===== src/rtl/regfile_pkg.sv =====
`default_nettype none
// +----------------------------------------------------------------------+
// | Module   : regfile_pkg                                               |
// | Purpose  : Shared helpers for the scoreboarded register file: PC     |
// |            index, address width and the busy-vector container type.  |
// | Revision : 1.0 - initial release                                     |
// +----------------------------------------------------------------------+
package regfile_pkg;

  // Busy vectors are carried in a fixed-width container; only the low
  // NREGS-1 bits of it are ever set by the scoreboard.
  localparam int MAX_NREGS = 64;
  localparam int BUSY_IW   = $clog2(MAX_NREGS);

  typedef logic [MAX_NREGS-1:0] busy_vec_t;

  // The PC always lives in the highest register index.
  function automatic int pc_index(input int nregs);
    return nregs - 1;
  endfunction

  // Register address width; never narrower than one bit.
  function automatic int addr_width(input int nregs);
    return (nregs > 1) ? $clog2(nregs) : 1;
  endfunction

endpackage
`default_nettype wire


===== src/rtl/regfile_scoreboard.sv =====
`default_nettype none
// +----------------------------------------------------------------------+
// | Module   : regfile_scoreboard                                        |
// | Purpose  : Busy bits, issue acceptance, pending count and sticky     |
// |            writeback-error flag for the register file.               |
// | Revision : 1.0 - initial release                                     |
// +----------------------------------------------------------------------+
module regfile_scoreboard
  import regfile_pkg::*;
#(
  parameter  int NREGS = 16,
  localparam int AW    = addr_width(NREGS)
) (
  input  logic          clk,
  input  logic          rst,
  input  logic          wr_en,
  input  logic [AW-1:0] wr_addr,
  input  logic          iss_en,
  input  logic [AW-1:0] iss_addr,
  output logic          wr_ok,
  output logic          iss_ok,
  output busy_vec_t     busy,
  output logic [AW:0]   pend_cnt,
  output logic          wb_err
);

  localparam logic [AW-1:0] c_pc_addr = AW'(pc_index(NREGS));
  localparam logic [AW:0]   c_one     = (AW+1)'(1);

  busy_vec_t             r_busy;
  busy_vec_t             w_busy_nxt;
  logic [AW:0]           r_cnt;
  logic                  r_err;
  logic [BUSY_IW-1:0]    w_wr_idx;
  logic [BUSY_IW-1:0]    w_iss_idx;
  logic                  w_same;
  logic                  w_inc;
  logic                  w_dec;

  assign w_wr_idx  = BUSY_IW'(wr_addr);
  assign w_iss_idx = BUSY_IW'(iss_addr);

  // Writebacks to the PC index are silently dropped; nothing is accepted in reset.
  assign wr_ok  = !rst && wr_en && (wr_addr < c_pc_addr);
  assign w_same = wr_ok && (wr_addr == iss_addr);
  // A busy destination may be re-issued when its writeback lands this cycle.
  assign iss_ok = !rst && iss_en && (iss_addr < c_pc_addr) &&
                  (!r_busy[w_iss_idx] || w_same);

  // Clear on writeback first so a same-cycle issue to that register wins.
  always_comb begin
    w_busy_nxt = r_busy;
    if (wr_ok)  w_busy_nxt[w_wr_idx]  = 1'b0;
    if (iss_ok) w_busy_nxt[w_iss_idx] = 1'b1;
  end

  // An accepted issue always makes one more register busy; a writeback only
  // retires one when its target was actually busy.
  assign w_inc = iss_ok;
  assign w_dec = wr_ok && r_busy[w_wr_idx];

  // Scoreboard state: busy bits, running popcount and sticky error.
  always_ff @(posedge clk) begin
    if (rst) begin
      r_busy <= '0;
      r_cnt  <= '0;
      r_err  <= 1'b0;
    end else begin
      r_busy <= w_busy_nxt;
      case ({w_inc, w_dec})
        2'b10:   r_cnt <= r_cnt + c_one;
        2'b01:   r_cnt <= r_cnt - c_one;
        default: r_cnt <= r_cnt;
      endcase
      r_err  <= r_err | (wr_ok && !r_busy[w_wr_idx]);
    end
  end

  assign busy     = r_busy;
  assign pend_cnt = r_cnt;
  assign wb_err   = r_err;

endmodule
`default_nettype wire


===== src/rtl/regfile_sb.sv =====
`default_nettype none
// +----------------------------------------------------------------------+
// | Module   : regfile_sb                                                |
// | Purpose  : Multi-read-port register file with PC at the top index    |
// |            and an issue/writeback scoreboard.                        |
// | Options  : REGFILE_BYPASS_EN - forward same-cycle writeback data to  |
// |            matching read ports (and report them not busy).           |
// | Revision : 1.0 - initial release                                     |
// +----------------------------------------------------------------------+
module regfile_sb
  import regfile_pkg::*;
#(
  parameter  int DATA_W = 32,
  parameter  int NREGS  = 16,
  parameter  int NRD    = 3,
  localparam int AW     = addr_width(NREGS)
) (
  input  logic                  clk,
  input  logic                  rst,
  input  logic [NRD*AW-1:0]     rd_addr,
  output logic [NRD*DATA_W-1:0] rd_data,
  output logic [NRD-1:0]        rd_busy,
  input  logic [DATA_W-1:0]     pc_wr,
  output logic [DATA_W-1:0]     pc_rd,
  input  logic                  wr_en,
  input  logic [AW-1:0]         wr_addr,
  input  logic [DATA_W-1:0]     wr_data,
  input  logic                  iss_en,
  input  logic [AW-1:0]         iss_addr,
  output logic                  iss_ok,
  output logic [AW:0]           pend_cnt,
  output logic                  wb_err
);

  localparam logic [AW-1:0] c_pc_addr = AW'(pc_index(NREGS));

  logic [DATA_W-1:0] r_mem [NREGS];
  busy_vec_t         w_busy;
  logic              w_wr_ok;

  regfile_scoreboard #(
    .NREGS (NREGS)
  ) u_scoreboard (
    .clk      (clk),
    .rst      (rst),
    .wr_en    (wr_en),
    .wr_addr  (wr_addr),
    .iss_en   (iss_en),
    .iss_addr (iss_addr),
    .wr_ok    (w_wr_ok),
    .iss_ok   (iss_ok),
    .busy     (w_busy),
    .pend_cnt (pend_cnt),
    .wb_err   (wb_err)
  );

  // Storage: PC reloads every cycle, general registers on accepted writeback.
  always_ff @(posedge clk) begin
    if (rst) begin
      r_mem <= '{default: '0};
    end else begin
      r_mem[c_pc_addr] <= pc_wr;
      if (w_wr_ok) r_mem[wr_addr] <= wr_data;
    end
  end

  assign pc_rd = r_mem[c_pc_addr];

  for (genvar i = 0; i < NRD; i++) begin : g_rd
    logic [AW-1:0]     w_addr;
    logic [DATA_W-1:0] w_data;
    logic              w_bsy;

    assign w_addr = rd_addr[i*AW +: AW];

    // Read mux: general register, PC, or zero for out-of-range addresses.
    always_comb begin
      w_data = '0;
      w_bsy  = 1'b0;
      if (w_addr < c_pc_addr) begin
        w_data = r_mem[w_addr];
        w_bsy  = w_busy[BUSY_IW'(w_addr)];
      end else if (w_addr == c_pc_addr) begin
        w_data = r_mem[c_pc_addr];
      end
`ifdef REGFILE_BYPASS_EN
      if (w_wr_ok && (wr_addr == w_addr)) begin
        w_data = wr_data;
        w_bsy  = 1'b0;
      end
`endif
    end

    assign rd_data[i*DATA_W +: DATA_W] = w_data;
    assign rd_busy[i]                  = w_bsy;
  end

endmodule
`default_nettype wire


===== config.mk =====
export PLATFORM = ihp-sg13g2
export DESIGN_NAME = regfile_sb
export DESIGN_NICKNAME = d
export VERILOG_FILES = /design/src/rtl/regfile_pkg.sv /design/src/rtl/regfile_scoreboard.sv /design/src/rtl/regfile_sb.sv
export SDC_FILE = /design/constraint.sdc
export NUM_CORES = 2
export LEC_CHECK = 0
export BUFFER_PORTS_ARGS = -buffer_cell sg13g2_buf_2
export CAP_MARGIN = 30
export CORE_ASPECT_RATIO = 0.5
export CORE_UTILIZATION = 44
export CTS_BUF_LIST = sg13g2_buf_4 sg13g2_buf_8 sg13g2_buf_16
export DETAILED_ROUTE_END_ITERATION = 10
export MAX_ROUTING_LAYER = Metal4
export PLACE_DENSITY = 0.61
export SYNTH_ARGS = -nofsm -noshare
export SYNTH_HDL_FRONTEND = slang
export SYNTH_HIERARCHICAL = 1
export SYNTH_SLANG_ARGS = --single-unit

===== constraint.sdc =====
create_clock -name clk -period 2.3 [get_ports clk]
set_clock_uncertainty 0.2 [all_clocks]
set_input_delay 0.46 -clock clk [delete_from_list [all_inputs] [get_ports clk]]
set_output_delay 0.46 -clock clk [all_outputs]
set_load 0.01 [all_outputs]

==> metrics.cfg <==
[timing]
setup_viol = 3
fin_crit_sh = 1.04
drv_fanout = 1
fmax_ghz = 0.419
maxSlewHeadroom = 0.813
period_minus_slack_ps = 2390
fin_ws_ps = -85.3
hold_ws_ps = 93.1
rsz0062_at_grt = true
drv_slew = 0
worst_slew_pin_slew_ps = 470
hold_viol = 0

[global_route]
grt_antenna_before_repair = 1
grt_pass1_vias = 31690
grt_pass1_wl_um = 268000
grt_max_degree = 17
grt_overflow = 0
grt.total_usage = 0.175

[detailed_routing]
metal2_length_um = 94200
wl_metal4_um = 10600
wire_per_inst_um = 39.0
wl_metal3_um = 81300
vias_per_cell = 6.72
drc = 0
dr.pass1.iters = 5
top_layer = Metal4
antenna_left = 0
via_count = 32083
drtIter0Drc = 2355
wl_um = 186000

[die]
dieArea_um2 = 184000
core_area_um2 = 153000
nWellTaps = 0
die_w_um = 590
start_util = 0.443
ios = 226
rows = 73
die_y_um = 313

[critical_path]
crit_top_cell = buf_16
crit_path_max_fanout = 4
end_kind = output pin
cp_slowest_cell = a221oi_1
cpPeakStageDelay_ps = 390
worstPathRequired_ps = 1640
crit_arrival_ps = 1730
cp-start-kind = primary input
path_cells = buf_16 > buf_16 > buf_16 > mux2_1 > a22oi_1 > and2_1 > or2_1 > a221oi_1 > buf_2 > buf_8
worstSetupPathType = primary input to output pin

[clock_network]
clockRootBuffer = buf_16
cts_buffers = 84
cts_tree = built
clockBufferDepth = 3
clock-sinks = 533
clk_latency_ps = 340
clkTransAtPathRegs_ps = 30
htree_levels = 4

[pwr]
p_leak_nw = 5100
power_per_cell_area_nw_per_um2 = 308
finalPower_w = 0.0245
ir_drop_mv = 12.5

[layout]
mostFrequentLayoutCells = nand2_1, a21oi_1, tiehi
nets = 4852
design_area_um2 = 79600
final_common_cell = nand2_1
antenna_cells = 0
area_growth_pct = 17.4
instances_no_fill = 4776
drive_gt1_frac = 0.155

[logic_synthesis]
syn_area_um2 = 67800
ys_warn_count = 4
avgSynthCellArea_um2 = 18.5
synthCells = 3663

[placement]
placed_cell_area_um2 = 74400
hpwlAfterDp_um = 146000
routabilityCongestion = 0.622
portBuffers = 225
dp.cells = 4665

[hold_path]
hp-class = flip-flop to flip-flop

[run_status]
status = finished with violations
violations = fanout limit, setup timing

[run]
max_cap_viol_count = 0

-- critical path: cells and delay by family --
| family | cells | cell delay (ps) |
|---|---|---|
| simple gates | 2 | 190 |
| mux | 1 | 130 |
| buf+inv | 5 | 470 |
| compound gates | 2 | 460 |
-- worst paths after layout --
kind	cells past startpoint	slack (ps)	endpoint	start
hold / removal	2	90	u_scoreboard/wb_err	u_scoreboard/wb_err
hold reg to reg	2	90	u_scoreboard/wb_err	u_scoreboard/wb_err
setup reg to reg	8	480	u_scoreboard/busy[11]	u_scoreboard/busy[9]
setup / recovery	10	-90	rd_data[94]	rd_addr[10]
-- stage by stage --
stage          setup TNS, ps   util  setup slack, ps
5_1_grt                 -946  0.520             -140
4_1_cts                 -169  0.518            -89.6
6_report                -112  0.520            -85.3
3_3_place_gp          -12520  0.486             -286
3_5_place_dp          -15260  0.486             -304
2_1_floorplan              0      -              341
-- repair_timing --
| item | in CTS | in global routing |
|---|---|---|
| hold buffers | 0 | 0 |
| setup buffers | 14 | 3 |
| endpoints found under the hold margin | 0 | 0 |
| pin swaps | 10 | 30 |
| gates resized for setup | 31 | 34 |
| endpoints found under the setup margin | 26 | 23 |
-- final cells by class --
class	instances	area, um^2
clock buffer	98	4420
tie	533	3870
sequential	533	26100
multi-input combinational	2648	34400
inverter	17	96.2
fill	8362	73500
timing repair buffer	947	10700
-- state kept, by name, indices dropped and copies added, names as in the netlist --
signal / count
pc_rd: 32
r_mem: 480
u_scoreboard/busy: 15
u_scoreboard/pend_cnt: 5
u_scoreboard/wb_err: 1
-- report_power, final --
| group | internal (W) | switching (W) |
|---|---|---|
| clock | 0.00615 | 0.00315 |
| sequential | 0.0127 | 0.0000821 |
| combinational | 0.00128 | 0.00115 |
-- per-layer routing --
layer	up-vias	GRT usage
Metal1	15467	-
Metal2	15392	0.306
Metal3	1224	0.202
Metal4	0	0.00987
Metal5	-	-
No activity file was read; power rests on OpenSTA's default activity.
